File: src/rtl/fp_norm_pipe.sv
// fp_norm_pipe -- two-stage post-addition normaliser for the FPU add/sub path.
//
// Takes the unsigned magnitude sum from the adder and the pre-normalisation
// exponent. It counts the leading zeros, left-shifts the sum to bring the
// leading one into the hidden-bit position, and adjusts the exponent to match.
// It hands mantissa, exponent, guard/round/sticky and status flags to the
// rounder.
//
// Build option:
//   FPU_NORM_DENORM_CLAMP_EN  when defined, the shift is clamped to exp_in, so
//                             an underflowing result comes out as a denormal
//                             with exp_out=0. When undefined, the mantissa is
//                             always fully normalised, and exp_out saturates
//                             at 0 on underflow.
//
// Ports:
//   clk, rst        rising-edge clock, synchronous active-high reset
//   in_valid/ready  input handshake; in_ready depends combinationally on out_ready
//   sum_in, exp_in  raw magnitude sum and its exponent
//   out_valid/ready output handshake
//   mant_out        normalised mantissa (MSB = hidden bit)
//   exp_out         adjusted exponent
//   grs_out         {guard, round, sticky}
//   shift_out       left-shift amount applied
//   zero_out        input sum was zero
//   underflow_out   leading-zero count exceeded exp_in
module fp_norm_pipe #(
  parameter int MANT_W = 24,
  parameter int EXP_W  = 8,
  parameter int SUM_W  = MANT_W + 3,
  parameter int LZC_W  = $clog2(SUM_W + 1)
) (
  input  logic              clk,
  input  logic              rst,
  input  logic              in_valid,
  output logic              in_ready,
  input  logic [SUM_W-1:0]  sum_in,
  input  logic [EXP_W-1:0]  exp_in,
  output logic              out_valid,
  input  logic              out_ready,
  output logic [MANT_W-1:0] mant_out,
  output logic [EXP_W-1:0]  exp_out,
  output logic [2:0]        grs_out,
  output logic [LZC_W-1:0]  shift_out,
  output logic              zero_out,
  output logic              underflow_out
);

  // Shift count and exponent are compared and subtracted at a common width.
  // The extra bit keeps the comparison unsigned, with no truncation.
  localparam int CMP_W = ((LZC_W > EXP_W) ? LZC_W : EXP_W) + 1;
  // Number of bits below guard and round that fold into sticky.
  localparam int STK_W = SUM_W - MANT_W - 2;

  typedef struct packed {
    logic [MANT_W-1:0] mant;
    logic [EXP_W-1:0]  expo;
    logic [2:0]        grs;
    logic [LZC_W-1:0]  shift;
    logic              zero;
    logic              unf;
  } norm_res_t;

  // ---------------------------------------------------------------------------
  // Flow control
  // ---------------------------------------------------------------------------
  logic s1_valid_q, s1_valid_d;
  logic s2_valid_q, s2_valid_d;
  logic s2_load, s1_load;

  assign s2_load  = !s2_valid_q || out_ready;
  assign s1_load  = !s1_valid_q || s2_load;
  // While reset is held, no beat may be accepted.
  assign in_ready = s1_load && !rst;

  // ---------------------------------------------------------------------------
  // Stage 1: capture the operands and the leading-zero count
  // ---------------------------------------------------------------------------
  logic [SUM_W-1:0] s1_sum_q,  s1_sum_d;
  logic [EXP_W-1:0] s1_exp_q,  s1_exp_d;
  logic [LZC_W-1:0] s1_lzc_q,  s1_lzc_d;
  logic             s1_zero_q, s1_zero_d;
  logic [LZC_W-1:0] lzc;

  // The scan runs from LSB to MSB, so the highest set bit is the last
  // assignment and wins. An all-zero sum keeps the default of SUM_W.
  always_comb begin
    lzc = LZC_W'(SUM_W);
    for (int i = 0; i < SUM_W; i++) begin
      if (sum_in[i]) lzc = LZC_W'(SUM_W - 1 - i);
    end
  end

  always_comb begin
    s1_valid_d = s1_valid_q;
    s1_sum_d   = s1_sum_q;
    s1_exp_d   = s1_exp_q;
    s1_lzc_d   = s1_lzc_q;
    s1_zero_d  = s1_zero_q;
    if (s1_load) begin
      s1_valid_d = in_valid;
      if (in_valid) begin
        s1_sum_d  = sum_in;
        s1_exp_d  = exp_in;
        s1_lzc_d  = lzc;
        s1_zero_d = (sum_in == '0);
      end
    end
  end

  // ---------------------------------------------------------------------------
  // Stage 2: shift, exponent adjust, GRS extraction
  // ---------------------------------------------------------------------------
  logic [CMP_W-1:0] lzc_x, exp_x;
  logic             unf;
  logic [LZC_W-1:0] sh;
  logic [EXP_W-1:0] exp_adj;
  logic [SUM_W-1:0] shifted;
  norm_res_t        res;
  norm_res_t        res_q, res_d;

  always_comb begin
    lzc_x = CMP_W'(s1_lzc_q);
    exp_x = CMP_W'(s1_exp_q);
    unf   = (lzc_x > exp_x);
`ifdef FPU_NORM_DENORM_CLAMP_EN
    // On underflow exp_in < lzc <= SUM_W, so exp_in fits in the shift width.
    sh      = unf ? LZC_W'(s1_exp_q) : s1_lzc_q;
    exp_adj = EXP_W'(exp_x - CMP_W'(sh));
`else
    sh      = s1_lzc_q;
    exp_adj = unf ? '0 : EXP_W'(exp_x - lzc_x);
`endif
    shifted = s1_sum_q << sh;

    res       = '0;
    res.mant  = shifted[SUM_W-1 -: MANT_W];
    res.grs   = {shifted[SUM_W-MANT_W-1], shifted[SUM_W-MANT_W-2],
                 |shifted[STK_W-1:0]};
    res.expo  = exp_adj;
    res.shift = sh;
    res.unf   = unf;
    // A zero sum would otherwise report a full-width shift and an underflow.
    if (s1_zero_q) begin
      res      = '0;
      res.zero = 1'b1;
    end
  end

  always_comb begin
    s2_valid_d = s2_valid_q;
    res_d      = res_q;
    if (s2_load) begin
      s2_valid_d = s1_valid_q;
      // When a bubble moves in, the old result is kept to avoid needless toggling.
      if (s1_valid_q) res_d = res;
    end
  end

  // ---------------------------------------------------------------------------
  // Registers
  // ---------------------------------------------------------------------------
  always_ff @(posedge clk) begin
    if (rst) begin
      s1_valid_q <= 1'b0;
      s1_sum_q   <= '0;
      s1_exp_q   <= '0;
      s1_lzc_q   <= '0;
      s1_zero_q  <= 1'b0;
      s2_valid_q <= 1'b0;
      res_q      <= '0;
    end else begin
      s1_valid_q <= s1_valid_d;
      s1_sum_q   <= s1_sum_d;
      s1_exp_q   <= s1_exp_d;
      s1_lzc_q   <= s1_lzc_d;
      s1_zero_q  <= s1_zero_d;
      s2_valid_q <= s2_valid_d;
      res_q      <= res_d;
    end
  end

  assign out_valid     = s2_valid_q;
  assign mant_out      = res_q.mant;
  assign exp_out       = res_q.expo;
  assign grs_out       = res_q.grs;
  assign shift_out     = res_q.shift;
  assign zero_out      = res_q.zero;
  assign underflow_out = res_q.unf;

endmodule

File: config.mk
export PLATFORM = ihp-sg13g2
export DESIGN_NAME = fp_norm_pipe
export DESIGN_NICKNAME = d
export VERILOG_FILES = /design/src/rtl/fp_norm_pipe.sv
export SDC_FILE = /design/constraint.sdc
export NUM_CORES = 1
export LEC_CHECK = 0
export BUFFER_PORTS_ARGS = -buffer_cell sg13g2_buf_2
export CAP_MARGIN = 20
export CORE_ASPECT_RATIO = 0.7
export CORE_UTILIZATION = 34
export DETAILED_ROUTE_END_ITERATION = 10
export SLEW_MARGIN = 20
export SYNTH_ARGS = -nofsm -noshare
export SYNTH_HDL_FRONTEND = slang
export SYNTH_SLANG_ARGS = --single-unit
File: constraint.sdc
create_clock -name clk -period 1.4 [get_ports clk]
set_clock_uncertainty 0.05 [all_clocks]
set_input_delay 0.28 -clock clk [delete_from_list [all_inputs] [get_ports clk]]
set_output_delay 0.28 -clock clk [all_outputs]
set_load 0.02 [all_outputs]
==> metrics.yaml, run 1 <==
status: "complete, but fails checks"
violations: "fanout limit"
grt_max_degree: 17
clk_latency_ps: 300
wl_mm: 22.6
wl_metal4_um: 288
multiInputGateArea_um2: 4940
irDropWorstVdd_v: 0.0125
numPortBuffers: 82
yosysMostFrequentCell: "nand2_1"
antenna_found_initial: 0
cp_max_fo: 8
slowest_delay_ps: 270
critical-path-slowest-cell: "dfrbpq_2"
seqPwrFrac: 0.514
cts_tree: "done"
tns_ps: 0
fp-row-count: 37
wl_metal2_mm: 10.7
crit_family: "multiplexers"
drtIter0Drc: 265
yosys.area.top_type: "dfrbpq_1"
r2r_end: "mant_out[18]"
required_ps: 1510
cts.clk_slew.worst_paths_ps: 30
worstHoldPathCells: 3
yosysTopAreaCellShare: 0.422
grtUsageTotal: 0.0707
seq_area_frac_synth: 0.422
ys_ff_latch: 85
syn_to_final_growth_pct: 27.0
reg2reg_depth: 7
path_cells: "buf_8 > mux2_1 > mux2_1 > buf_1 > mux2_1 > a22oi_1 > a221oi_1"
core_area_um2: 28400
clockPowerShare: 0.375
die-area_um2: 42400
p_leak_nw: 1060
switchingPower_mw: 1.27
cp-startpoint: "s1_lzc_q[1]"
yosys_warnings: 1
initial_core_util: 0.348
syn_inst: 613
drv_cap: 0
post-route-drc-count: 0
seq_area_um2: 4170
cts_sinks: 85
r2r_start: "s1_lzc_q[1]"
r2r_slack_ps: 10
worst_hold_path.endpoint: "s1_exp_q[7]"
hp-class: "in -> reg"
drv_fanout: 1
cp.buffers_inverters: 2
wl_metal3_mm: 11.6
htree_levels: 4
synthTopCellsByCount: "nand2_1 (100), dfrbpq_1 (85), a21oi_1 (71)"
antenna_cells: 0
switching_share: 0.187
drv_slew: 0
dr.max_layer_used: "Metal5"
setup_viol: 0
vias: 4942
io_pins: 83
fin_hold_ws_ps: 105
power_frac_comb: 0.112
viasPerCell: 5.63
finalHoldViolCount: 0
fin_crit_ps: 1390
drt_pass1_iterations: 5
synth.cell_area_um2: 9880
slew_headroom: 0.869
critPathArrivalTime_ps: 1500
die_w_um: 239
place_hpwl_mm: 18.0
fillers: 1762
avgRoutedWirePerCell_um: 25.7
hp-start: "exp_in[7]"
die_y_um: 178
grt_pass1_vias: 5437
tap_cells: 0
worstMarginPinSlew_ps: 330
gp_congestion: 0.510
synthTopCellsByArea: "dfrbpq_1 (42%), mux2_1 (12%), nand2_1 (7.3%), a21oi_1 (6.5%), mux4_1 (3.1%)"
yosysUniqueCellTypes: 37
numCtsBuffers: 17
clock_path_buffers: 2
grt_pass1_wl_mm: 34.5
cts-root-buf: "buf_8"
fin_crit_sh: 0.991
crit_top_cell: "mux2_1"
rsz0062_at_grt: "true"
cp-end-kind: "flip-flop"
syn_area_per_cell_um2: 16.1
grt-ovfl-total: 0
layout-drive-gt1-share: 0.167
nNetsFinal: 908
holdBufCountCts: 0
fmax_ghz: 0.721
powerDensity_nw_per_um2: 540
cp-start-kind: "flip-flop"
crit_type: "reg -> reg"
p_int_mw: 5.51
ant_nets: 0
synth_ff_type: "dfrbpq_1"
[final cells by class]
type,instances,share of cell area
multi-input cells,447,0.394
flip-flops and latches,85,0.332
repair buffers,201,0.146
clock buffers,17,0.0597
tie cells,85,0.0492
inverters,32,0.0142
clock inverters,11,0.00477
[power groups by stage]
| stage | clock network [mW] | registers, mW | logic [mW] |
|---|---|---|---|
| floorplan | 0 | 3.51 | 0.459 |
| global placement | 0 | 3.50 | 0.693 |
| detailed placement | 0 | 3.51 | 0.698 |
| CTS | 2.58 | 3.48 | 0.702 |
| global route | 2.67 | 3.49 | 0.833 |
| finish | 2.54 | 3.48 | 0.757 |
[how the worst max path moves through the flow]
| stage | slack [ps] | to | cells past startpoint |
|---|---|---|---|
| after global placement | 10 | s1_zero_q | 6 |
| after detailed placement | -20 | mant_out[19] | 7 |
| after CTS | 10 | mant_out[23] | 7 |
| final | 10 | mant_out[18] | 7 |
| after global routing | -70 | mant_out[23] | 7 |
| after floorplan | 140 | in_ready | 5 |
[cells by family (layout without fill, tap and decap cells)]
logic type / count (synthesis) / count (layout) / share of synthesized area
AOI/OAI and AO/OA: 129 / 129 / 0.133
other: 1 / 85 / 0.000735
and+or+nand+nor: 237 / 237 / 0.203
xor gates and xnor gates: 7 / 7 / 0.0103
muxes: 74 / 74 / 0.152
DFF: 85 / 85 / 0.422
buffers and inverters: 80 / 261 / 0.0799
[stage by stage]
step	power (mW)	std cells	instance area, um^2	worst slack (ps)	util
finish	6.78	878	12500	13.0	0.442
CTS	6.76	853	12200	11.9	0.430
floorplan	3.97	697	10500	139	-
global placement	4.20	825	11400	12.3	0.401
global route	7.00	878	12500	-72.3	0.442
detailed placement	4.20	825	11400	-16.5	0.401
[registers in the layout (all words and copies together) (netlist names), 3 cells and up]
signal     flops
s1_sum_q      27
mant_out      24
exp_out        8
s1_exp_q       8
s1_lzc_q       5
shift_out      5
grs_out        3
[per-layer routing]
layer,global-route usage,vias up
Metal4,0.000742,4
Metal1,-,2642
Metal2,0.151,2242
Metal3,0.132,54
Metal5,0,-
[worst register-to-register path, stage delays in order, from the launching register on]
cell,delay (ps)
dfrbpq_2,270
buf_8,130
mux2_1,180
mux2_1,150
buf_1,80
mux2_1,130
a22oi_1,150
a221oi_1,100
[timing repair]
item,4_1_cts,5_1_grt
setup buffers,0,25
endpoints found under the setup margin,3,27
pin swaps,0,10
resized for setup,1,23
[placed cells by master, fill, tap and decap left out, types with 2 or more instances in the layout]
cell type / instances
nor2b_1: 8
nor4_1: 10
o21ai_1: 13
a21oi_2: 3
nor3_1: 25
buf_16: 16
or4_1: 2
nor3_2: 2
a21oi_1: 70
inv_2: 2
mux4_1: 8
nand2b_1: 10
a21o_1: 9
nor2_1: 30
buf_2: 97
dfrbpq_1: 83
a22oi_1: 24
nand3_1: 17
dfrbpq_2: 2
buf_4: 3
buf_1: 90
nand2_1: 100
nand2b_2: 2
mux2_1: 65
xnor2_1: 6
and2_1: 13
nor4_2: 2
nor2b_2: 3
a221oi_1: 10
buf_8: 12
or2_1: 9
nor2_2: 2
inv_1: 41
tiehi: 85
Power figures use the tool's default switching activity.
==> inputs of run 2 (changes only) <==
--- a/config.mk
+++ b/config.mk
@@ -10,6 +10,7 @@
 export CORE_ASPECT_RATIO = 0.7
 export CORE_UTILIZATION = 34
 export DETAILED_ROUTE_END_ITERATION = 10
+export RECOVER_POWER = 25
 export SLEW_MARGIN = 20
 export SYNTH_ARGS = -nofsm -noshare
 export SYNTH_HDL_FRONTEND = slang
==> metrics.yaml, run 2 (synthesis gave the netlist of run 1 again) <==
die_w_um: 239  # unchanged
holdBufCountCts: 0  # unchanged
clk_latency_ps: 300  # about the same
clock_path_buffers: 2  # unchanged
numPortBuffers: 82  # unchanged
gp_congestion: 0.510  # unchanged
cts-root-buf: "buf_8"  # unchanged
tns_ps: 0  # unchanged
final_cell_area_um2: 12500  # about the same
path_cells: "buf_8 > mux2_1 > mux4_1 > mux2_1 > a22oi_1 > a221oi_1 > a21o_1"  # was buf_8 > mux2_1 > mux2_1 > buf_1 > mux2_1 > a22oi_1 > a221oi_1
core_area_um2: 28400  # unchanged
crit_type: "reg -> reg"  # unchanged
cp-start-kind: "flip-flop"  # unchanged
fmax_ghz: 0.723  # was 0.721 GHz
crit_top_cell: "mux2_1"  # unchanged
p_leak_nw: 1060  # about the same
cp_max_fo: 7  # was 8
dp.cells: 825  # unchanged
viasPerCell: 5.59  # was 5.63
final_common_cell: "buf_1"  # was nand2_1
slowest_delay_ps: 270  # about the same
grt-ovfl-total: 0  # unchanged
layout-drive-gt1-share: 0.136  # was 0.167
initial_core_util: 0.348  # unchanged
placed_cell_area_um2: 11400  # unchanged
powerDensity_nw_per_um2: 542  # was 540 nW/um^2
drv_slew: 0  # unchanged
required_ps: 1530  # was 1510 ps
cts_sinks: 85  # unchanged
grt_max_degree: 17  # unchanged
r2r_start: "s1_lzc_q[1]"  # unchanged
vias: 4908  # was 4942
cts.clk_slew.worst_paths_ps: 30  # about the same
fin_hold_ws_ps: 104  # was 105 ps
grtUsageTotal: 0.0707  # unchanged
r2r_slack_ps: 20  # was 10 ps
rsz0062_at_grt: "true"  # unchanged
status: "complete, but fails checks"  # unchanged
worstMarginPinSlew_ps: 320  # was 330 ps
cts_tree: "done"  # unchanged
drv_cap: 0  # unchanged
irDropWorstVdd_v: 0.0125  # about the same
cp-end-kind: "flip-flop"  # unchanged
fp-row-count: 37  # unchanged
worst_hold_path.endpoint: "s1_exp_q[7]"  # unchanged
avgRoutedWirePerCell_um: 25.7  # about the same
reg2reg_depth: 7  # unchanged
die-area_um2: 42400  # unchanged
critical-path-slowest-cell: "dfrbpq_2"  # unchanged
hp-class: "in -> reg"  # unchanged
syn_to_final_growth_pct: 26.5  # was 27.0%
antenna_cells: 0  # unchanged
setup_viol: 0  # unchanged
finalHoldViolCount: 0  # unchanged
fin_crit_sh: 0.987  # was 0.991
final_cell_mix: "buf_1 (118), nand2_1 (100), tiehi (85)"  # was nand2_1 (100), buf_2 (97), buf_1 (90)
drtIter0Drc: 271  # was 265
io_pins: 83  # unchanged
numCtsBuffers: 17  # unchanged
nNetsFinal: 908  # unchanged
drt_pass1_iterations: 5  # unchanged
grt_pass1_wl_mm: 34.5  # unchanged
worstHoldPathCells: 3  # unchanged
grt_pass1_vias: 5437  # unchanged
largest_register_ff_count: 27  # unchanged
critPathArrivalTime_ps: 1510  # was 1500 ps
die_y_um: 178  # unchanged
fin_crit_ps: 1380  # was 1390 ps
violations: "fanout limit"  # unchanged
tap_cells: 0  # unchanged
slew_headroom: 0.872  # was 0.869
top_register: "s1_sum_q"  # unchanged
hp-start: "exp_in[7]"  # unchanged
final_cells: 878  # unchanged
htree_levels: 4  # unchanged
antenna_found_initial: 0  # unchanged
wl_mm: 22.6  # about the same
post-route-drc-count: 0  # unchanged
place_hpwl_mm: 18.0  # unchanged
ant_nets: 0  # unchanged
r2r_end: "mant_out[23]"  # was mant_out[18]
drv_fanout: 1  # unchanged
==> run 2: cell count changes in the layout (fill, tap and decap cells not counted) <==
cell   before  now
buf_1      90  118
buf_2      97   69
==> run 2: cell type report <==
cell class | count | area (um^2)
clock inverter | 11 | 59.9
timing repair buffer | 201 | 1790
inverter | 32 | 178
multi-input combinational | 447 | 4940
tie | 85 | 617
sequential | 85 | 4170
clock buffer | 17 | 749
fill | 1767 | 15900
==> run 2: worst max-delay path: cells and delay by family, from the launching register on <==
kind            cells  cell delay (ps)
mux                 3              520
compound gates      3              300
flops               1              270
buf+inv             1              120
==> run 2: power by group <==
part	internal (mW)	switching, mW
clock network	1.73	0.808
logic	0.350	0.401
registers	3.42	0.0590
==> run 2: timing repair <==
| item | CTS | global route |
|---|---|---|
| resized for setup | 1 | 23 |
| pin swaps | 0 | 10 |
| setup buffers | 0 | 25 |
| setup endpoints to repair | 3 | 27 |
| hold endpoints to repair | 0 | 0 |
==> run 2: worst max path at each step <==
stage	startpoint	endpoint	slack, ps	cells after the start
3_3_place_gp	sum_in[26]	s1_zero_q	10	6
4_1_cts	s1_lzc_q[1]	mant_out[23]	10	7
6_report	s1_lzc_q[1]	mant_out[23]	20	7
3_5_place_dp	s1_lzc_q[0]	mant_out[19]	-20	7
5_1_grt	s1_lzc_q[1]	mant_out[23]	-70	7
2_1_floorplan	rst	in_ready	140	5
==> run 2: metrics by stage <==
step           power [mW]   util  setup WS [ps]
6_report             6.77  0.440           17.7
5_1_grt              6.99  0.440          -72.3
4_1_cts              6.76  0.430           11.9
3_5_place_dp         4.20  0.401          -16.5
3_3_place_gp         4.20  0.401           12.3
2_1_floorplan        3.97      -            139
==> run 2: routing by layer <==
layer   routed length [um]  track usage  up-vias
Metal4                 219     0.000742        5
Metal2               10700        0.151     2218
Metal3               11600        0.132       44
Metal5                  36            0        -
Metal1                   -            -     2641
